===== src/rtl/commit_unit_pkg.sv =====
// Shared types for the commit stage: ROB entry layout, status/op enums and commit FSM states.
package commit_unit_pkg;

  typedef enum logic [1:0] {empty, rob_wait, done} rob_status_t;

  typedef enum logic [2:0] {OP_ALU, OP_LOAD, OP_STORE, OP_BR, OP_JAL} op_t;

  typedef enum logic [1:0] {CS_RUN, CS_STORE_WAIT, CS_FLUSH_HOLD} commit_state_t;

  typedef struct packed {
    logic        valid;
    rob_status_t status;
    op_t         op;
    logic [31:0] pc;
    logic [31:0] insn;
    logic        regf_we;
    logic [4:0]  rd_addr;
    logic [31:0] rd_data;
    logic        br_en;
    logic        prediction;
    logic [31:0] pc_new;
    logic [4:0]  rs1_addr;
    logic [4:0]  rs2_addr;
    logic [31:0] rs1_data;
    logic [31:0] rs2_data;
    logic [31:0] mem_addr;
    logic [3:0]  mem_rmask;
    logic [3:0]  mem_wmask;
    logic [31:0] mem_rdata;
    logic [31:0] mem_wdata;
  } rob_entry_t;

  function automatic logic is_ctrl(op_t op);
    return (op == OP_BR) || (op == OP_JAL);
  endfunction

endpackage


===== src/rtl/commit_unit_if.sv =====
// ROB-head / retirement bus between the reorder buffer side and the commit unit.
interface commit_unit_if
  import commit_unit_pkg::*;
#(
  parameter int ROB_DEPTH = 32
);
  localparam int IDX_W = $clog2(ROB_DEPTH);

  rob_entry_t       rob_head_i;
  logic [IDX_W-1:0] rob_head_idx_i;
  logic             rob_empty_i;
  logic             dequeue_o;
  logic             flush_o;
  logic             regf_we_o;
  logic [4:0]       regf_rd_addr_o;
  logic [31:0]      regf_rd_data_o;
  logic [IDX_W-1:0] regf_rob_idx_o;
  logic             redirect_valid_o;
  logic [31:0]      redirect_pc_o;
  logic             bp_upd_valid_o;
  logic [31:0]      bp_upd_pc_o;
  logic             bp_upd_taken_o;
  logic             store_commit_o;
  logic [IDX_W-1:0] store_idx_o;
  logic             store_ack_i;
  logic [63:0]      retired_o;

  modport master (
    input  rob_head_i, rob_head_idx_i, rob_empty_i, store_ack_i,
    output dequeue_o, flush_o, regf_we_o, regf_rd_addr_o, regf_rd_data_o, regf_rob_idx_o,
           redirect_valid_o, redirect_pc_o, bp_upd_valid_o, bp_upd_pc_o, bp_upd_taken_o,
           store_commit_o, store_idx_o, retired_o
  );

  modport slave (
    output rob_head_i, rob_head_idx_i, rob_empty_i, store_ack_i,
    input  dequeue_o, flush_o, regf_we_o, regf_rd_addr_o, regf_rd_data_o, regf_rob_idx_o,
           redirect_valid_o, redirect_pc_o, bp_upd_valid_o, bp_upd_pc_o, bp_upd_taken_o,
           store_commit_o, store_idx_o, retired_o
  );

endinterface


===== src/rtl/commit_rvfi_mon.sv =====
// Registered retirement monitor: captures each retired instruction one cycle after it retires.
module commit_rvfi_mon
  import commit_unit_pkg::*;
(
  input  logic        clk,
  input  logic        rst_n,
  input  logic        retire,
  input  logic [63:0] order,
  input  rob_entry_t  head,
  input  logic        rd_we,
  input  logic        flushed,
  input  logic [31:0] redirect_pc,
  output logic        rvfi_valid,
  output logic [63:0] rvfi_order,
  output logic [31:0] rvfi_insn,
  output logic [31:0] rvfi_pc_rdata,
  output logic [31:0] rvfi_pc_wdata,
  output logic [4:0]  rvfi_rs1_addr,
  output logic [4:0]  rvfi_rs2_addr,
  output logic [31:0] rvfi_rs1_rdata,
  output logic [31:0] rvfi_rs2_rdata,
  output logic [4:0]  rvfi_rd_addr,
  output logic [31:0] rvfi_rd_wdata,
  output logic [31:0] rvfi_mem_addr,
  output logic [3:0]  rvfi_mem_rmask,
  output logic [3:0]  rvfi_mem_wmask,
  output logic [31:0] rvfi_mem_rdata,
  output logic [31:0] rvfi_mem_wdata
);

  logic unused_fields;
  assign unused_fields = ^{head.valid, head.status, head.op, head.regf_we,
                           head.br_en, head.prediction, head.pc_new};

  // retire edge -> monitor stage
  always_ff @(posedge clk or negedge rst_n) begin
    if (!rst_n) begin
      rvfi_valid     <= 1'b0;
      rvfi_order     <= '0;
      rvfi_insn      <= '0;
      rvfi_pc_rdata  <= '0;
      rvfi_pc_wdata  <= '0;
      rvfi_rs1_addr  <= '0;
      rvfi_rs2_addr  <= '0;
      rvfi_rs1_rdata <= '0;
      rvfi_rs2_rdata <= '0;
      rvfi_rd_addr   <= '0;
      rvfi_rd_wdata  <= '0;
      rvfi_mem_addr  <= '0;
      rvfi_mem_rmask <= '0;
      rvfi_mem_wmask <= '0;
      rvfi_mem_rdata <= '0;
      rvfi_mem_wdata <= '0;
    end else begin
      rvfi_valid <= retire;
      if (retire) begin
        rvfi_order     <= order;
        rvfi_insn      <= head.insn;
        rvfi_pc_rdata  <= head.pc;
        rvfi_pc_wdata  <= flushed ? redirect_pc : head.pc + 32'd4;
        rvfi_rs1_addr  <= head.rs1_addr;
        rvfi_rs2_addr  <= head.rs2_addr;
        rvfi_rs1_rdata <= head.rs1_data;
        rvfi_rs2_rdata <= head.rs2_data;
        rvfi_rd_addr   <= rd_we ? head.rd_addr : 5'd0;
        rvfi_rd_wdata  <= rd_we ? head.rd_data : 32'd0;
        rvfi_mem_addr  <= head.mem_addr;
        rvfi_mem_rmask <= head.mem_rmask;
        rvfi_mem_wmask <= head.mem_wmask;
        rvfi_mem_rdata <= head.mem_rdata;
        rvfi_mem_wdata <= head.mem_wdata;
      end
    end
  end

endmodule


===== src/rtl/commit_unit.sv =====
// In-order retirement stage on the ROB read side; sole source of dequeue and flush.
// Optional retirement monitor ports are built when COMMIT_RVFI_EN is defined.
module commit_unit
  import commit_unit_pkg::*;
#(
  parameter int ROB_DEPTH    = 32,
  parameter int FLUSH_CYCLES = 2
)(
  input  logic          clk,
  input  logic          rst_n,
  commit_unit_if.master cu
`ifdef COMMIT_RVFI_EN
  ,
  output logic          rvfi_valid,
  output logic [63:0]   rvfi_order,
  output logic [31:0]   rvfi_insn,
  output logic [31:0]   rvfi_pc_rdata,
  output logic [31:0]   rvfi_pc_wdata,
  output logic [4:0]    rvfi_rs1_addr,
  output logic [4:0]    rvfi_rs2_addr,
  output logic [31:0]   rvfi_rs1_rdata,
  output logic [31:0]   rvfi_rs2_rdata,
  output logic [4:0]    rvfi_rd_addr,
  output logic [31:0]   rvfi_rd_wdata,
  output logic [31:0]   rvfi_mem_addr,
  output logic [3:0]    rvfi_mem_rmask,
  output logic [3:0]    rvfi_mem_wmask,
  output logic [31:0]   rvfi_mem_rdata,
  output logic [31:0]   rvfi_mem_wdata
`endif
);

  localparam int IDX_W = $clog2(ROB_DEPTH);

  commit_state_t    state;
  logic [3:0]       hold_cnt;
  logic [IDX_W-1:0] store_idx_q;
  logic [63:0]      retired_q;

  rob_entry_t       head;
  logic             ready, mispredict;
  logic             dequeue, flush, regf_we, redirect_valid, bp_upd_valid, bp_upd_taken, store_commit;
  logic [4:0]       rd_addr;
  logic [31:0]      rd_data, redirect_pc, bp_upd_pc;
  logic [IDX_W-1:0] regf_rob_idx, store_idx;

  assign head       = cu.rob_head_i;
  assign ready      = !cu.rob_empty_i && head.valid && (head.status == done);
  assign mispredict = is_ctrl(head.op) && (head.br_en != head.prediction);

  // Strobes are combinational and forced low while reset is asserted.
  always_comb begin
    dequeue        = 1'b0;
    flush          = 1'b0;
    regf_we        = 1'b0;
    rd_addr        = '0;
    rd_data        = '0;
    regf_rob_idx   = '0;
    redirect_valid = 1'b0;
    redirect_pc    = '0;
    bp_upd_valid   = 1'b0;
    bp_upd_pc      = '0;
    bp_upd_taken   = 1'b0;
    store_commit   = 1'b0;
    store_idx      = '0;
    if (rst_n) begin
      case (state)
        CS_RUN: begin
          if (ready) begin
            if (head.op == OP_STORE) begin
              store_commit = 1'b1;
              store_idx    = cu.rob_head_idx_i;
              dequeue      = cu.store_ack_i;
            end else begin
              if (head.regf_we && head.rd_addr != 5'd0) begin
                regf_we      = 1'b1;
                rd_addr      = head.rd_addr;
                rd_data      = head.rd_data;
                regf_rob_idx = cu.rob_head_idx_i;
              end
              if (head.op == OP_BR) begin
                bp_upd_valid = 1'b1;
                bp_upd_pc    = head.pc;
                bp_upd_taken = head.br_en;
              end
              if (mispredict) begin
                flush          = 1'b1;
                redirect_valid = 1'b1;
                redirect_pc    = head.br_en ? head.pc_new : head.pc + 32'd4;
              end else begin
                dequeue = 1'b1;
              end
            end
          end
        end
        CS_STORE_WAIT: begin
          store_commit = 1'b1;
          store_idx    = store_idx_q;
          dequeue      = cu.store_ack_i;
        end
        default: ;
      endcase
    end
  end

  always_ff @(posedge clk or negedge rst_n) begin
    if (!rst_n) begin
      state       <= CS_RUN;
      hold_cnt    <= '0;
      store_idx_q <= '0;
      retired_q   <= '0;
    end else begin
      if (dequeue || flush) retired_q <= retired_q + 64'd1;
      case (state)
        CS_RUN: begin
          if (flush) begin
            state    <= CS_FLUSH_HOLD;
            hold_cnt <= 4'(FLUSH_CYCLES);
          end else if (store_commit && !dequeue) begin
            state       <= CS_STORE_WAIT;
            store_idx_q <= cu.rob_head_idx_i;
          end
        end
        CS_STORE_WAIT: if (dequeue) state <= CS_RUN;
        CS_FLUSH_HOLD: begin
          if (hold_cnt <= 4'd1) state <= CS_RUN;
          else                  hold_cnt <= hold_cnt - 4'd1;
        end
        default: state <= CS_RUN;
      endcase
    end
  end

  assign cu.dequeue_o        = dequeue;
  assign cu.flush_o          = flush;
  assign cu.regf_we_o        = regf_we;
  assign cu.regf_rd_addr_o   = rd_addr;
  assign cu.regf_rd_data_o   = rd_data;
  assign cu.regf_rob_idx_o   = regf_rob_idx;
  assign cu.redirect_valid_o = redirect_valid;
  assign cu.redirect_pc_o    = redirect_pc;
  assign cu.bp_upd_valid_o   = bp_upd_valid;
  assign cu.bp_upd_pc_o      = bp_upd_pc;
  assign cu.bp_upd_taken_o   = bp_upd_taken;
  assign cu.store_commit_o   = store_commit;
  assign cu.store_idx_o      = store_idx;
  assign cu.retired_o        = retired_q;

`ifdef COMMIT_RVFI_EN
  commit_rvfi_mon u_rvfi_mon (
    .clk            (clk),
    .rst_n          (rst_n),
    .retire         (dequeue || flush),
    .order          (retired_q),
    .head           (head),
    .rd_we          (regf_we),
    .flushed        (flush),
    .redirect_pc    (redirect_pc),
    .rvfi_valid     (rvfi_valid),
    .rvfi_order     (rvfi_order),
    .rvfi_insn      (rvfi_insn),
    .rvfi_pc_rdata  (rvfi_pc_rdata),
    .rvfi_pc_wdata  (rvfi_pc_wdata),
    .rvfi_rs1_addr  (rvfi_rs1_addr),
    .rvfi_rs2_addr  (rvfi_rs2_addr),
    .rvfi_rs1_rdata (rvfi_rs1_rdata),
    .rvfi_rs2_rdata (rvfi_rs2_rdata),
    .rvfi_rd_addr   (rvfi_rd_addr),
    .rvfi_rd_wdata  (rvfi_rd_wdata),
    .rvfi_mem_addr  (rvfi_mem_addr),
    .rvfi_mem_rmask (rvfi_mem_rmask),
    .rvfi_mem_wmask (rvfi_mem_wmask),
    .rvfi_mem_rdata (rvfi_mem_rdata),
    .rvfi_mem_wdata (rvfi_mem_wdata)
  );
`else
  logic unused_head;
  assign unused_head = ^{head.insn, head.rs1_addr, head.rs2_addr, head.rs1_data, head.rs2_data,
                         head.mem_addr, head.mem_rmask, head.mem_wmask, head.mem_rdata, head.mem_wdata};
`endif

endmodule


===== src/flat_wrapper.sv =====
// flat-port wrapper written by rule: the top's interface ports become plain ports
module commit_unit_flat import commit_unit_pkg::*;
#(
  parameter int ROB_DEPTH    = 32,
  parameter int FLUSH_CYCLES = 2
)
  (clk, rst_n, cu_rob_head_i, cu_rob_head_idx_i, cu_rob_empty_i, cu_store_ack_i, cu_dequeue_o, cu_flush_o, cu_regf_we_o, cu_regf_rd_addr_o, cu_regf_rd_data_o, cu_regf_rob_idx_o, cu_redirect_valid_o, cu_redirect_pc_o, cu_bp_upd_valid_o, cu_bp_upd_pc_o, cu_bp_upd_taken_o, cu_store_commit_o, cu_store_idx_o, cu_retired_o);
  commit_unit_if #(.ROB_DEPTH(ROB_DEPTH)) cu_i ();
  input  logic clk;
  input  logic rst_n;
  input wire logic [$bits(cu_i.rob_head_i)-1:0] cu_rob_head_i;
  input wire logic [$bits(cu_i.rob_head_idx_i)-1:0] cu_rob_head_idx_i;
  input wire logic [$bits(cu_i.rob_empty_i)-1:0] cu_rob_empty_i;
  input wire logic [$bits(cu_i.store_ack_i)-1:0] cu_store_ack_i;
  output wire logic [$bits(cu_i.dequeue_o)-1:0] cu_dequeue_o;
  output wire logic [$bits(cu_i.flush_o)-1:0] cu_flush_o;
  output wire logic [$bits(cu_i.regf_we_o)-1:0] cu_regf_we_o;
  output wire logic [$bits(cu_i.regf_rd_addr_o)-1:0] cu_regf_rd_addr_o;
  output wire logic [$bits(cu_i.regf_rd_data_o)-1:0] cu_regf_rd_data_o;
  output wire logic [$bits(cu_i.regf_rob_idx_o)-1:0] cu_regf_rob_idx_o;
  output wire logic [$bits(cu_i.redirect_valid_o)-1:0] cu_redirect_valid_o;
  output wire logic [$bits(cu_i.redirect_pc_o)-1:0] cu_redirect_pc_o;
  output wire logic [$bits(cu_i.bp_upd_valid_o)-1:0] cu_bp_upd_valid_o;
  output wire logic [$bits(cu_i.bp_upd_pc_o)-1:0] cu_bp_upd_pc_o;
  output wire logic [$bits(cu_i.bp_upd_taken_o)-1:0] cu_bp_upd_taken_o;
  output wire logic [$bits(cu_i.store_commit_o)-1:0] cu_store_commit_o;
  output wire logic [$bits(cu_i.store_idx_o)-1:0] cu_store_idx_o;
  output wire logic [$bits(cu_i.retired_o)-1:0] cu_retired_o;
  assign cu_i.rob_head_i = cu_rob_head_i;
  assign cu_i.rob_head_idx_i = cu_rob_head_idx_i;
  assign cu_i.rob_empty_i = cu_rob_empty_i;
  assign cu_i.store_ack_i = cu_store_ack_i;
  assign cu_dequeue_o = cu_i.dequeue_o;
  assign cu_flush_o = cu_i.flush_o;
  assign cu_regf_we_o = cu_i.regf_we_o;
  assign cu_regf_rd_addr_o = cu_i.regf_rd_addr_o;
  assign cu_regf_rd_data_o = cu_i.regf_rd_data_o;
  assign cu_regf_rob_idx_o = cu_i.regf_rob_idx_o;
  assign cu_redirect_valid_o = cu_i.redirect_valid_o;
  assign cu_redirect_pc_o = cu_i.redirect_pc_o;
  assign cu_bp_upd_valid_o = cu_i.bp_upd_valid_o;
  assign cu_bp_upd_pc_o = cu_i.bp_upd_pc_o;
  assign cu_bp_upd_taken_o = cu_i.bp_upd_taken_o;
  assign cu_store_commit_o = cu_i.store_commit_o;
  assign cu_store_idx_o = cu_i.store_idx_o;
  assign cu_retired_o = cu_i.retired_o;
  commit_unit #(.ROB_DEPTH(ROB_DEPTH), .FLUSH_CYCLES(FLUSH_CYCLES)) u_core (.clk(clk), .rst_n(rst_n), .cu(cu_i));
endmodule

===== config.mk =====
export PLATFORM = asap7
export DESIGN_NAME = commit_unit_flat
export DESIGN_NICKNAME = d
export VERILOG_FILES = /design/src/rtl/commit_unit_pkg.sv /design/src/rtl/commit_unit_if.sv /design/src/rtl/commit_rvfi_mon.sv /design/src/rtl/commit_unit.sv /design/src/flat_wrapper.sv
export SDC_FILE = /design/constraint.sdc
export NUM_CORES = 1
export LEC_CHECK = 0
export ABC_CLOCK_PERIOD_IN_PS = 930
export BUFFER_PORTS_ARGS = -buffer_cell BUFx2_ASAP7_75t_R
export CAP_MARGIN = 20
export CORE_AREA = 1.5 1.5 16.2 16.4
export CORNER = WC
export CTS_CLUSTER_DIAMETER = 20
export CTS_CLUSTER_SIZE = 25
export DETAILED_ROUTE_END_ITERATION = 10
export DIE_AREA = 0 0 17.7 17.9
export PLACE_DENSITY_LB_ADDON = 0.15
export SYNTH_ARGS = -nofsm -noshare
export SYNTH_HDL_FRONTEND = slang
export SYNTH_SLANG_ARGS = --single-unit

===== constraint.sdc =====
# times in ps, capacitances in fF
create_clock -name clk -period 930 [get_ports clk]
set_input_delay 186 -clock clk [delete_from_list [all_inputs] [get_ports clk]]
set_output_delay 186 -clock clk [all_outputs]
set_load 2 [all_outputs]

===== asap7_excerpts/config.mk =====
# From asap7/config.mk (excerpt)
# A value set with ?= is a default, which the design's own settings replace.
export DONT_USE_CELLS          = *x1p*_ASAP7* *xp*_ASAP7*
export DONT_USE_CELLS          += SDF* ICG*
export PLACE_DENSITY ?= 0.60
export MIN_ROUTING_LAYER       ?= M2
export MIN_CLK_ROUTING_LAYER   ?= M4
export MAX_ROUTING_LAYER       ?= M7

===== asap7_excerpts/tech.lef =====
# From asap7/lef/asap7_tech_1x_201209.lef (excerpt)
LAYER M1
  TYPE ROUTING ;
  DIRECTION VERTICAL ;
  PITCH 0.036 ;
  WIDTH 0.018 ;
END M1
LAYER M2
  TYPE ROUTING ;
  DIRECTION HORIZONTAL ;
  WIDTH 0.018 ;
  PITCH 0.045 0.036 ;
END M2
LAYER M3
  TYPE ROUTING ;
  DIRECTION VERTICAL ;
  PITCH 0.036 ;
  WIDTH 0.018 ;
END M3
LAYER M4
  TYPE ROUTING ;
  DIRECTION HORIZONTAL ;
  PITCH 0.048 ;
  WIDTH 0.024 ;
END M4
LAYER M5
  TYPE ROUTING ;
  DIRECTION VERTICAL ;
  PITCH 0.048 ;
  WIDTH 0.024 ;
END M5
LAYER M6
  TYPE ROUTING ;
  DIRECTION HORIZONTAL ;
  PITCH 0.064 ;
  WIDTH 0.032 ;
END M6
LAYER M7
  TYPE ROUTING ;
  DIRECTION VERTICAL ;
  PITCH 0.064 ;
  WIDTH 0.032 ;
  TYPE ROUTING ;
  DIRECTION VERTICAL ;
END M7
# From asap7/lef/asap7sc7p5t_28_R_1x_220121a.lef (excerpt)
SITE asap7sc7p5t
  CLASS CORE ;
  SIZE 0.054 BY 0.270 ;
END asap7sc7p5t

===== asap7_excerpts/setRC.tcl =====
# From asap7/setRC.tcl (excerpt)
# Resistance in kohm and capacitance in fF, per um of wire. Final timing uses extracted values instead.
set_layer_rc -layer M2 -resistance 4.62311E-02 -capacitance 1.84542E-01
set_layer_rc -layer M3 -resistance 3.63251E-02 -capacitance 1.53955E-01
set_layer_rc -layer M4 -resistance 2.03083E-02 -capacitance 1.89434E-01
set_layer_rc -layer M5 -resistance 1.93005E-02 -capacitance 1.71593E-01
set_layer_rc -layer M6 -resistance 1.18619E-02 -capacitance 1.76146E-01
set_layer_rc -layer M7 -resistance 1.25311E-02 -capacitance 1.47030E-01
set_wire_rc -signal -resistance 3.23151E-02 -capacitance 1.73323E-01
set_wire_rc -clock -resistance 5.13971E-02 -capacitance 1.44549E-01

===== asap7_excerpts/cells.lib =====
/* Parts of the Liberty data used for synthesis and timing (excerpt, values as in the source). It
   holds, for a selection of cell families, the type with the most total area after synthesis (run
   1). It also covers part of the worst setup path after synthesis (run 1). Delay tables are given
   for some arcs of that path, cut to the rows and columns near its slews and loads. Of an arc's
   conditions, only those that set its delay on the path are kept. Units and nominal conditions, the
   same in each file, are given once. Other cells, attributes and tables are omitted. */
/* asap7/lib/NLDM/asap7sc7p5t_INVBUF_RVT_SS_nldm_220122.lib.gz */
library (asap7sc7p5t_INVBUF_RVT_SS_nldm_211120) {
  delay_model : table_lookup;
  capacitive_load_unit (1,ff);
  leakage_power_unit : "1pW";
  time_unit : "1ps";
  voltage_unit : "1V";
  nom_temperature : 100;
  nom_voltage : 0.63;
  operating_conditions (PVT_0P63V_100C) {
    process : 1;
    temperature : 100;
    voltage : 0.63;
  }
  lu_table_template (delay_template_7x7_x1) {
    variable_1 : input_net_transition;
    variable_2 : total_output_net_capacitance;
  }
  cell (BUFx2_ASAP7_75t_R) {
    area : 0.0729;
    leakage_power () {
      value : 1885.9;
    }
    pin (Y) {
      direction : output;
      function : "A";
      timing () {
        related_pin : "A";
        timing_sense : positive_unate;
        timing_type : combinational;
        cell_fall (delay_template_7x7_x1) {
          index_1 ("5, 10, 20, 40");
          index_2 ("1.44, 2.88");
          values ( \
            "27.6902, 32.3373", \
            "29.3422, 33.9744", \
            "32.9584, 37.607", \
            "39.9892, 44.6455" \
          );
        }
      }
    }
    pin (A) {
      direction : input;
      capacitance : 0.5065;
    }
  }
  cell (INVx1_ASAP7_75t_R) {
    area : 0.04374;
    leakage_power () {
      value : 707.158;
    }
    pin (Y) {
      direction : output;
      function : "!A";
    }
    pin (A) {
      direction : input;
      capacitance : 0.578766;
    }
  }
}
/* asap7/lib/NLDM/asap7sc7p5t_OA_RVT_SS_nldm_211120.lib.gz */
library (asap7sc7p5t_OA_RVT_SS_nldm_211120) {
  lu_table_template (delay_template_7x7_x1) {
    variable_1 : input_net_transition;
    variable_2 : total_output_net_capacitance;
  }
  cell (OA211x2_ASAP7_75t_R) {
    area : 0.11664;
    pin (Y) {
      direction : output;
      function : "(A1 * B * C) + (A2 * B * C)";
      timing () {
        related_pin : "C";
        timing_sense : positive_unate;
        timing_type : combinational;
        when : "(A1 * A2 * B)";
        cell_fall (delay_template_7x7_x1) {
          index_1 ("10, 20");
          index_2 ("1.44, 2.88");
          values ( \
            "56.8892, 63.1709", \
            "60.2558, 66.5479" \
          );
        }
      }
    }
    pin (A1) {
      direction : input;
      capacitance : 0.452518;
    }
    pin (A2) {
      direction : input;
      capacitance : 0.481403;
    }
    pin (B) {
      direction : input;
      capacitance : 0.364942;
    }
    pin (C) {
      direction : input;
      capacitance : 0.375156;
    }
  }
}
/* asap7/lib/NLDM/asap7sc7p5t_SEQ_RVT_SS_nldm_220123.lib */
library (asap7sc7p5t_SEQ_RVT_SS_nldm_220123) {
  cell (DFFASRHQNx1_ASAP7_75t_R) {
    area : 0.37908;
    leakage_power () {
      value : 4004.39;
    }
    pin (QN) {
      direction : output;
      function : "IQN";
    }
    pin (CLK) {
      direction : input;
      capacitance : 0.433982;
    }
    pin (D) {
      direction : input;
      capacitance : 0.527811;
    }
    pin (RESETN) {
      direction : input;
      capacitance : 0.704025;
    }
    pin (SETN) {
      direction : input;
      capacitance : 1.02641;
    }
    ff (IQN,IQNN) {
      clear : "!SETN";
      clocked_on : "CLK";
      next_state : "!D";
      preset : "!RESETN";
    }
  }
}
/* asap7/lib/NLDM/asap7sc7p5t_SIMPLE_RVT_SS_nldm_211120.lib.gz */
library (asap7sc7p5t_SIMPLE_RVT_SS_nldm_211120) {
  lu_table_template (delay_template_7x7_x1) {
    variable_1 : input_net_transition;
    variable_2 : total_output_net_capacitance;
  }
  cell (AND2x2_ASAP7_75t_R) {
    area : 0.08748;
    leakage_power () {
      value : 2258.46;
    }
    pin (Y) {
      direction : output;
      function : "(A * B)";
    }
    pin (A) {
      direction : input;
      capacitance : 0.447496;
    }
    pin (B) {
      direction : input;
      capacitance : 0.490388;
    }
  }
  cell (AND3x1_ASAP7_75t_R) {
    area : 0.08748;
    pin (Y) {
      direction : output;
      function : "(A * B * C)";
      timing () {
        related_pin : "B";
        timing_sense : positive_unate;
        timing_type : combinational;
        cell_rise (delay_template_7x7_x1) {
          index_1 ("40, 80, 160");
          index_2 ("1.44, 2.88, 5.76");
          values ( \
            "47.922, 58.1606, 77.1528", \
            "55.8127, 66.2877, 85.4191", \
            "67.4347, 78.0918, 97.4716" \
          );
        }
      }
    }
    pin (A) {
      direction : input;
      capacitance : 0.548668;
    }
    pin (B) {
      direction : input;
      capacitance : 0.511133;
    }
    pin (C) {
      direction : input;
      capacitance : 0.510343;
    }
  }
  cell (AND5x1_ASAP7_75t_R) {
    area : 0.11664;
    pin (Y) {
      direction : output;
      function : "(A * B * C * D * E)";
      timing () {
        related_pin : "E";
        timing_sense : positive_unate;
        timing_type : combinational;
        cell_rise (delay_template_7x7_x1) {
          index_1 ("5, 10, 20");
          index_2 ("5.76, 11.52, 23.04");
          values ( \
            "91.6368, 129.437, 203.355", \
            "92.8957, 130.662, 204.585", \
            "94.8604, 132.645, 206.566" \
          );
        }
      }
    }
    pin (A) {
      direction : input;
      capacitance : 0.481024;
    }
    pin (B) {
      direction : input;
      capacitance : 0.433086;
    }
    pin (C) {
      direction : input;
      capacitance : 0.431762;
    }
    pin (D) {
      direction : input;
      capacitance : 0.431474;
    }
    pin (E) {
      direction : input;
      capacitance : 0.469494;
    }
  }
  cell (NAND2x1_ASAP7_75t_R) {
    area : 0.08748;
    pin (Y) {
      direction : output;
      function : "(!A) + (!B)";
      timing () {
        related_pin : "B";
        timing_sense : negative_unate;
        timing_type : combinational;
        cell_fall (delay_template_7x7_x1) {
          index_1 ("5, 10, 20");
          index_2 ("0.72, 1.44, 2.88");
          values ( \
            "9.04854, 12.295, 18.7377", \
            "10.6959, 13.9157, 20.2713", \
            "13.6523, 17.3212, 23.6727" \
          );
        }
      }
    }
    pin (A) {
      direction : input;
      capacitance : 0.924899;
    }
    pin (B) {
      direction : input;
      capacitance : 0.924444;
    }
  }
  cell (XNOR2x2_ASAP7_75t_R) {
    area : 0.16038;
    leakage_power () {
      value : 3279.96;
    }
    pin (Y) {
      direction : output;
      function : "(A * B) + (!A * !B)";
      timing () {
        related_pin : "B";
        timing_sense : positive_unate;
        timing_type : combinational;
        when : "A";
        cell_rise (delay_template_7x7_x1) {
          index_1 ("40, 80");
          index_2 ("1.44, 2.88");
          values ( \
            "43.8652, 49.7639", \
            "54.8798, 60.9128" \
          );
        }
      }
    }
    pin (A) {
      direction : input;
      capacitance : 0.902191;
    }
    pin (B) {
      direction : input;
      capacitance : 0.858791;
    }
  }
}

## After elaboration in Yosys (flattened, before gate mapping)

Cells that the tools add are included.

- Register bits: 75
- Bits of input ports: 329
- Output and inout port bits: 182
- Word-level logic and storage cells: 103

- $add $sub $neg: 3
- $lt $le $gt $ge: 1
- Equality and inequality tests: 12
- Mux-type cells: 67
- Bitwise operators: 1
- Reductions and logical operators: 15

Operators with widths:

| cell | number |
|---|---|
| $mux 32 | 16 |
| $mux 5 | 13 |
| $add 64x1->64 const B | 1 |
| $add 32x3->32 const B | 1 |
| $mux 1 | 27 |
| $pmux 5 s2 | 1 |
| $reduce_and 3->1 | 3 |
| $mux 2 | 4 |
| $mux 4 | 2 |
| $pmux 4 s2 | 1 |
| $eq 3x2->1 const B | 2 |
| $ne 2x1->1 const B | 3 |
| $pmux 2 s3 | 1 |
| $logic_and 1x1->1 | 5 |
| $reduce_bool 5->1 | 1 |
| $eq 2x2->1 const B | 2 |
| $le 4x1->1 const B | 1 |
| $pmux 1 s2 | 2 |
| $sub 4x1->4 const B | 1 |
| $eq 3x3->1 const B | 1 |
| $ne 3x1->1 const B | 1 |
| $eq 2x1->1 const B | 1 |
| $logic_not 1->1 | 2 |
| $logic_not 2->1 | 1 |
| other kinds (5) | 6 |

## Longest topological paths before layout

Gate-level depths: netlist (run 1).

- Word-level depth: 13
- Mapped depth: 8

## Worst setup path before layout (run 1)

OpenSTA, ideal clock, no wires.

- Kind: in2out
- Start point: input cu_rob_head_i[284]
- End point: output cu_redirect_pc_o[22]
- Arrival: 562.2 ps
- Slack: 181.8 ps
- Cell stages on the path: 7
- Buffers on the path: 1
- Cell sequence: AND5x1 > AND3x1 > AND4x1 > XNOR2x2 > NAND2x1 > OA211x2 > BUFx2

- Longest elaborated chain between the ends: 7

Ends and longest elaborated chain:

| what | line | source |
|---|---|---|
| start, declared | flat_wrapper.sv:11 | `input wire logic [$bits(cu_i.rob_head_i)-1:0] cu_rob_head_i;` |
| $add 32x3->32 | commit_unit.sv:89 | `redirect_pc = head.br_en ? head.pc_new : head.pc + 32'd4;` |
| $mux 32 | commit_unit.sv:89 |  |
| $mux 32 | commit_unit.sv:86 | `if (mispredict) begin` |
| $mux 32 | commit_unit.sv:70 | `if (head.op == OP_STORE) begin` |
| $mux 32 | commit_unit.sv:69 | `if (ready) begin` |
| $mux 32 | commit_unit.sv:67 | `case (state)` |
| $mux 32 | commit_unit.sv:66 | `if (rst_n) begin` |
| end, declared | flat_wrapper.sv:22 | `output wire logic [$bits(cu_i.redirect_pc_o)-1:0] cu_redirect_pc_o;` |

Every way passes these cells.

## Final worst setup path (run 1)

- Start point: register u_core.state[0]
- End point: output cu_regf_rob_idx_o[3]

- Longest elaborated chain between the ends: 3

Ends and longest elaborated chain:

| what | line | source |
|---|---|---|
| start, declared | commit_unit.sv:35 | `commit_state_t state;` |
| start signal, assigned | commit_unit.sv:108 | `state <= CS_RUN;` |
| start signal, assigned | commit_unit.sv:117 | `state <= CS_FLUSH_HOLD;` |
| start signal, assigned | commit_unit.sv:120 | `state <= CS_STORE_WAIT;` |
| $logic_not 2->1 | commit_unit.sv:67 |  |
| $mux 5 | commit_unit.sv:67 |  |
| $mux 5 | commit_unit.sv:66 |  |
| end, declared | flat_wrapper.sv:20 | `output wire logic [$bits(cu_i.regf_rob_idx_o)-1:0] cu_regf_rob_idx_o;` |

Every way passes these cells.

## The excerpt's cells in the synthesized netlist (run 1)

Cells by type:

| cell | number | total area (µm²) |
|---|---|---|
| DFFASRHQNx1 | 75 | 28.431 |
| XNOR2x2 | 68 | 10.906 |
| AND2x2 | 106 | 9.273 |
| INVx1 | 93 | 4.068 |
| BUFx2 | 41 | 2.989 |
| AND3x1 | 32 | 2.799 |
| OA211x2 | 22 | 2.566 |
| NAND2x1 | 28 | 2.449 |
| AND5x1 | 15 | 1.750 |
| other types (23) | 193 | 20.966 |
| total | 673 | 86.197 |

## Worst setup path after synthesis (run 1), arc by arc

OpenSTA, ideal clock, no wires.

- Kind: in2out
- Input arrival: 186.0 ps

Arcs:

| cell | arc | edges | slew at the input (ps) | fanout | output load (fF) | cell delay (ps) | arrival at the output (ps) |
|---|---|---|---|---|---|---|---|
| AND5x1 | E->Y | rise->rise | 0.0 | 7 | 3.95 | 78.5 | 264.5 |
| AND3x1 | B->Y | rise->rise | 69.7 | 7 | 3.98 | 71.5 | 336.0 |
| AND4x1 | D->Y | rise->rise | 65.2 | 5 | 3.73 | 76.7 | 412.7 |
| XNOR2x2 | B->Y | rise->rise | 64.3 | 1 | 0.92 | 48.4 | 461.1 |
| NAND2x1 | B->Y | rise->fall | 17.5 | 1 | 0.37 | 11.2 | 472.3 |
| OA211x2 | C->Y | fall->fall | 17.1 | 1 | 0.51 | 55.2 | 527.5 |
| BUFx2 | A->Y | fall->fall | 19.7 | 1 | 2.00 | 34.7 | 562.2 |

- Arrival: 562.2 ps
- Data required time: 744.0 ps
- Slack: 181.8 ps

==> results of run 1 <==
[sequential cells by signal, indices dropped and copies added, names as in the netlist]
| name | count |
|---|---|
| u_core.cu.retired_o | 64 |
| u_core.hold_cnt | 4 |
| u_core.state | 2 |
| u_core.store_idx_q | 5 |
[final cells by class]
class / instances / share of cell area (%)
Multi-Input combinational cell: 458 / 44.4
Sequential cell: 75 / 25.2
Timing Repair Buffer: 303 / 19.7
Inverter: 93 / 3.62
Tie cell: 75 / 2.91
Tap cell: 108 / 2.79
Clock buffer: 11 / 1.06
Clock inverter: 4 / 0.272
[routing by layer]
| layer | vias to the layer above | track usage (%) | routed length [µm] |
|---|---|---|---|
| M1 | 2827 | - | - |
| M2 | 3948 | 21.2 | 985 |
| M3 | 524 | 15.2 | 1000 |
| M4 | 134 | 7.50 | 417 |
| M5 | 0 | 2.93 | 126 |
| M6 | 0 | 0 | 0 |
| M7 | - | 0 | 0 |
[cells in the mapped netlist (11+ instances only)]
cell type / count / area share (%)
OR5x1: 11 / 1.5
OA21x2: 25 / 3.0
AND3x1: 32 / 3.2
AND4x1: 19 / 2.2
OR4x1: 21 / 2.5
OR3x1: 22 / 2.2
OA211x2: 22 / 3.0
INVx1: 93 / 4.7
DFFASRHQNx1: 75 / 33
AND2x2: 106 / 11
BUFx2: 41 / 3.5
NAND2x1: 28 / 2.8
NOR2x1: 25 / 2.5
AND5x1: 15 / 2.0
XNOR2x2: 68 / 13
[power breakdown]
group          switching (mW)  leakage, nW  total (mW)  internal [mW]
Sequential            0.00488          195      0.0710         0.0660
Combinational          0.0209         1270      0.0429         0.0207
Clock                  0.0267         24.6      0.0462         0.0194
[worst max path at each step]
stage | startpoint | end | slack, ps | cells past startpoint
finish | u_core.state[0] | cu_regf_rob_idx_o[3] | 68 | 7
global route | u_core.state[0] | cu_regf_rob_idx_o[3] | 28 | 7
CTS | u_core.state[0] | cu_regf_rob_idx_o[3] | 24 | 7
detailed placement | cu_rob_empty_i | cu_regf_rob_idx_o[3] | 70 | 8
global placement | cu_rob_empty_i | cu_regf_rob_idx_o[0] | 74 | 8
floorplan | cu_rob_head_i[284] | cu_redirect_pc_o[22] | 182 | 7
[worst max-delay path, cell delays in order, from the launching register on]
cell	delay (ps)
DFFASRHQNx1	127
AND2x2	48
AND5x1	93
AND2x2	64
AND3x1	76
OA21x2	89
AND2x2	49
BUFx2	33
[through the flow]
stage	total power [mW]	setup WS, ps	util, %
floorplan	0.0984	182	-
global placement	0.115	73.8	51.9
detailed placement	0.116	69.5	51.9
CTS	0.161	23.7	52.6
global route	0.166	28.0	52.6
finish	0.160	67.7	52.6
[kinds of logic (layout without fill, tap and decap cells)]
kind of cell / after synthesis / after routing / share of synthesized area (%)
other cells: 1 / 75 / 0.0507
compound gates: 75 / 76 / 9.52
buf+inv: 140 / 411 / 8.96
flops: 75 / 75 / 33.0
simple gates: 296 / 296 / 32.3
xor+xnor: 86 / 86 / 16.2
==> results.yml, run 1 <==
timing:
  worstMarginPinSlew_ps: 184
  finalSetupTns_ps: 0
  fin_skew_ps: 6.66
  final_hold_viol_count: 0
  finalSetupViolations: 0
  rsz0062_at_grt: "false"
  hold_ws_ps: 101
  finalCritPeriodShare_pct: 92.7
  slew_headroom_pct: 42.5
  finalMaxSlewViolations: 0
  fmax_ghz: 1.16
  layout_min_cycle_time_ps: 862
cts:
  cts_resized: 0
  clkSinkCount: 75
  cts_root_buf: "BUFx4"
  htree_levels: 3
  hold_buffers: 0
  cts_tree: "built"
  cts_setup_buffers: 0
  clock_latency_ps: 93
  clockBufferDepth: 2
  cts-buffers-inserted: 9
  clk_pin_slew_ps: 37
placement:
  port_buffers: 300
  gp_congestion: 0.584
  placed_area_um2: 111
  place_inst: 1111
  dp_hpwl_mm: 2.05
run_status:
  status: "complete, no violations"
detailed_routing:
  postRouteAntennaNets: 0
  first_pass_iters: 3
  first_iter_violations: 164
  vias_per_cell: 6.60
  drt-total-wl_mm: 2.53
  drcViolationCount: 0
  post_drt_wl_per_cell_um: 2.25
  vias: 7433
die:
  core_area_um2: 214
  initial_utilization_pct: 40.3
  die_h_um: 17.9
  die_x_um: 17.7
  dieArea_um2: 317
  row_count: 54
  io_pins: 511
cells_and_area:
  multiInputGateArea_um2: 50.1
  regArea_um2: 28.4
  syn2layout_area_growth_pct: 30.8
  postLayoutCellArea_um2: 113
  n_antenna_cell: 0
  layout_commonest_cell: "BUFx2"
  final_nets: 1344
  fillers: 1229
  drive_above_1_share_pct: 55.4
  final_cell_mix: "BUFx2, AND2x2, INVx1"
  layout.cells.non_filler: 1127
setup_path:
  r2r_end: "u_core.cu.retired_o[41]"
  cp.arrival_ps: 676
  crit_type: "register to primary output"
  cp-end-kind: "primary output"
  crit_path_start_kind: "register"
  cp_data_required_time_ps: 744
  reg2reg_slack_ps: 293
  r2r_cells: 6
  crit_path_max_fanout: 19
  r2r-start: "u_core.state[0]"
yosys:
  synthFlopType: "DFFASRHQNx1"
  syn_avg_cell_area_um2: 0.128
  synth_seq_cells: 75
  synthArstFlopShare_pct: 100
  syn_inst: 673
  syn_area_um2: 86.2
  seq_area_frac_synth_pct: 33.0
  ys_types: 32
  ys_warn_count: 1
global_routing:
  grt_use_total_pct: 9.39
  grt_remaining_overflow: 0
  grt_pass1_wl_mm: 3.84
  grt_pass1_vias: 6785
  grt_max_degree: 59
job:
  maxCapViolations: 0
power_and_ir_drop:
  p_per_area_nw_per_um2: 1420
  p_leak_nw: 1490
  vdd_drop_max_v: 0.000709
hold_path:
  hold_path_class: "input pin to asynchronous set/reset pin"
No activity file was read; power rests on OpenSTA's default activity.
==> run 2: changes to the inputs <==
- ABC_CLOCK_PERIOD_IN_PS: 930 -> 800
- CORE_AREA: 1.5 1.5 16.2 16.4 -> default
- CORE_MARGIN: default -> 1.5
- CORE_UTILIZATION: default -> 35
- DIE_AREA: 0 0 17.7 17.9 -> default
- clock period: 930 -> 800 ps (I/O delays scaled with it)
==> run 2 against run 1 <==
Total power up 20%. Core utilization down 5.5 points. Die area up 10%. First-iteration DRC count down 10%. Clock skew up 0.78 ps. Critical path depth unchanged. Cell area up 0.81%. Sequential power up 16%. Largest cell class unchanged.
==> results.yml, run 2 (same netlist as run 1, synthesis figures left out) <==
run_status:
  status: "complete, no violations"
timing:
  finalCritPeriodShare_pct: 96.1
  finalSetupTns_ps: 0
  fmax_ghz: 1.30
  rsz0062_at_grt: "false"
  layout_min_cycle_time_ps: 769
  fin_skew_ps: 7.43
  slew_headroom_pct: 27.9
  finalSetupViolations: 0
  finalMaxSlewViolations: 0
  final_hold_viol_count: 0
  worstMarginPinSlew_ps: 231
die:
  initial_utilization_pct: 35.8
  die_x_um: 18.7
  io_pins: 511
  row_count: 57
  dieArea_um2: 349
  core_area_um2: 241
  die_h_um: 18.7
cts:
  cts-buffers-inserted: 9
  cts_tree: "built"
  cts_resized: 0
  clkSinkCount: 75
  cts_root_buf: "BUFx4"
  clock_latency_ps: 95
  clk_pin_slew_ps: 40
  htree_levels: 3
  clockBufferDepth: 2
global_routing:
  grt_remaining_overflow: 0
  grt_use_total_pct: 8.40
  grt_max_degree: 71
  grt_pass1_wl_mm: 3.73
  grt_pass1_vias: 7014
setup_path:
  cp_data_required_time_ps: 640
  cp-end-kind: "primary output"
  reg2reg_slack_ps: 172
  cp.arrival_ps: 609
  crit_path_start_kind: "register"
  crit_path_max_fanout: 19
  crit_type: "register to primary output"
hold_path:
  hold_path_class: "input pin to asynchronous set/reset pin"
detailed_routing:
  postRouteAntennaNets: 0
  drt-total-wl_mm: 2.50
  vias: 7342
  first_pass_iters: 4
  post_drt_wl_per_cell_um: 2.19
  first_iter_violations: 147
  vias_per_cell: 6.44
  drcViolationCount: 0
placement:
  gp_congestion: 0.614
  placed_area_um2: 112
  port_buffers: 300
  dp_hpwl_mm: 2.05
cells_and_area:
  fin_util_pct: 47.2
  drive_above_1_share_pct: 55.8
  layout_commonest_cell: "BUFx2"
  n_antenna_cell: 0
  final_cell_mix: "BUFx2, AND2x2, INVx1"
  largest_reg_flops: 64
  postLayoutCellArea_um2: 114
  final_nets: 1350
  syn2layout_area_growth_pct: 31.9
power_and_ir_drop:
  p_leak_nw: 1510
  p_per_area_nw_per_um2: 1690
  vdd_drop_max_v: 0.000755
job:
  maxCapViolations: 0
-- run 2: cell types whose count changed in the layout (fill, tap and decap cells not counted), sizes merged --
cell,before,now
BUF,314,321
-- run 2: metrics by stage --
stage / worst slack, ps / hold slack (ps) / cells / total power [mW]
global placement: 43.2 / 103 / 1122 / 0.134
detailed placement: 42.1 / 103 / 1122 / 0.134
global route: 3.23 / 59.6 / 1140 / 0.200
finish: 31.2 / 65.1 / 1140 / 0.192
floorplan: 104 / 100 / 747 / 0.114
CTS: 13.3 / 61.8 / 1139 / 0.194
-- run 2: report_power, final --
part / leakage [nW] / total [mW] / switching (mW) / internal [mW]
logic: 1280 / 0.0498 / 0.0243 / 0.0242
clock network: 30.6 / 0.0601 / 0.0328 / 0.0273
registers: 195 / 0.0824 / 0.00560 / 0.0766
-- run 2: worst max-delay path: stages (launching register included) --
cell and delay [ps]:
DFFASRHQNx1 120, AND2x2 42, AND5x1 65, AND2x2 49, AND3x1 69, OA21x2 83
AND2x2 50, BUFx2 33
-- run 2: layout make-up --
cell class,count,area (µm²)
Fill cell,1394,127
Multi-Input combinational cell,458,50.1
Sequential cell,75,28.4
Timing Repair Buffer,309,22.7
Inverter,93,4.08
Tap cell,114,3.32
Tie cell,75,3.28
Clock buffer,12,1.40
Clock inverter,4,0.379
-- run 2: repair_timing --
item,4_1_cts,5_1_grt
hold buffers,0,0
setup buffers,0,1
setup endpoints to repair,37,42
gates cloned,1,0
-- run 2: path summary, 6_finish.rpt --
kind	from	to	cells past startpoint
max reg2reg	u_core.state[1]	u_core.cu.retired_o[60]	7
min in group clk	cu_rob_head_idx_i[1]	u_core.store_idx_q[1]	2
min reg2reg	u_core.store_idx_q[3]	u_core.store_idx_q[3]	2
min	rst_n	u_core.store_idx_q[1]	1
max in group asynchronous	rst_n	u_core.cu.retired_o[42]	2
max	u_core.state[1]	cu_regf_rd_data_o[7]	7
-- run 2: routing by layer --
| metal | vias to the layer above | wire (µm) | track usage (%) |
|---|---|---|---|
| M7 | - | 0 | 0 |
| M6 | 0 | 0 | 0 |
| M5 | 0 | 115 | 2.62 |
| M4 | 132 | 459 | 7.64 |
| M3 | 512 | 1030 | 14.8 |
| M2 | 3853 | 894 | 16.7 |
| M1 | 2845 | - | - |
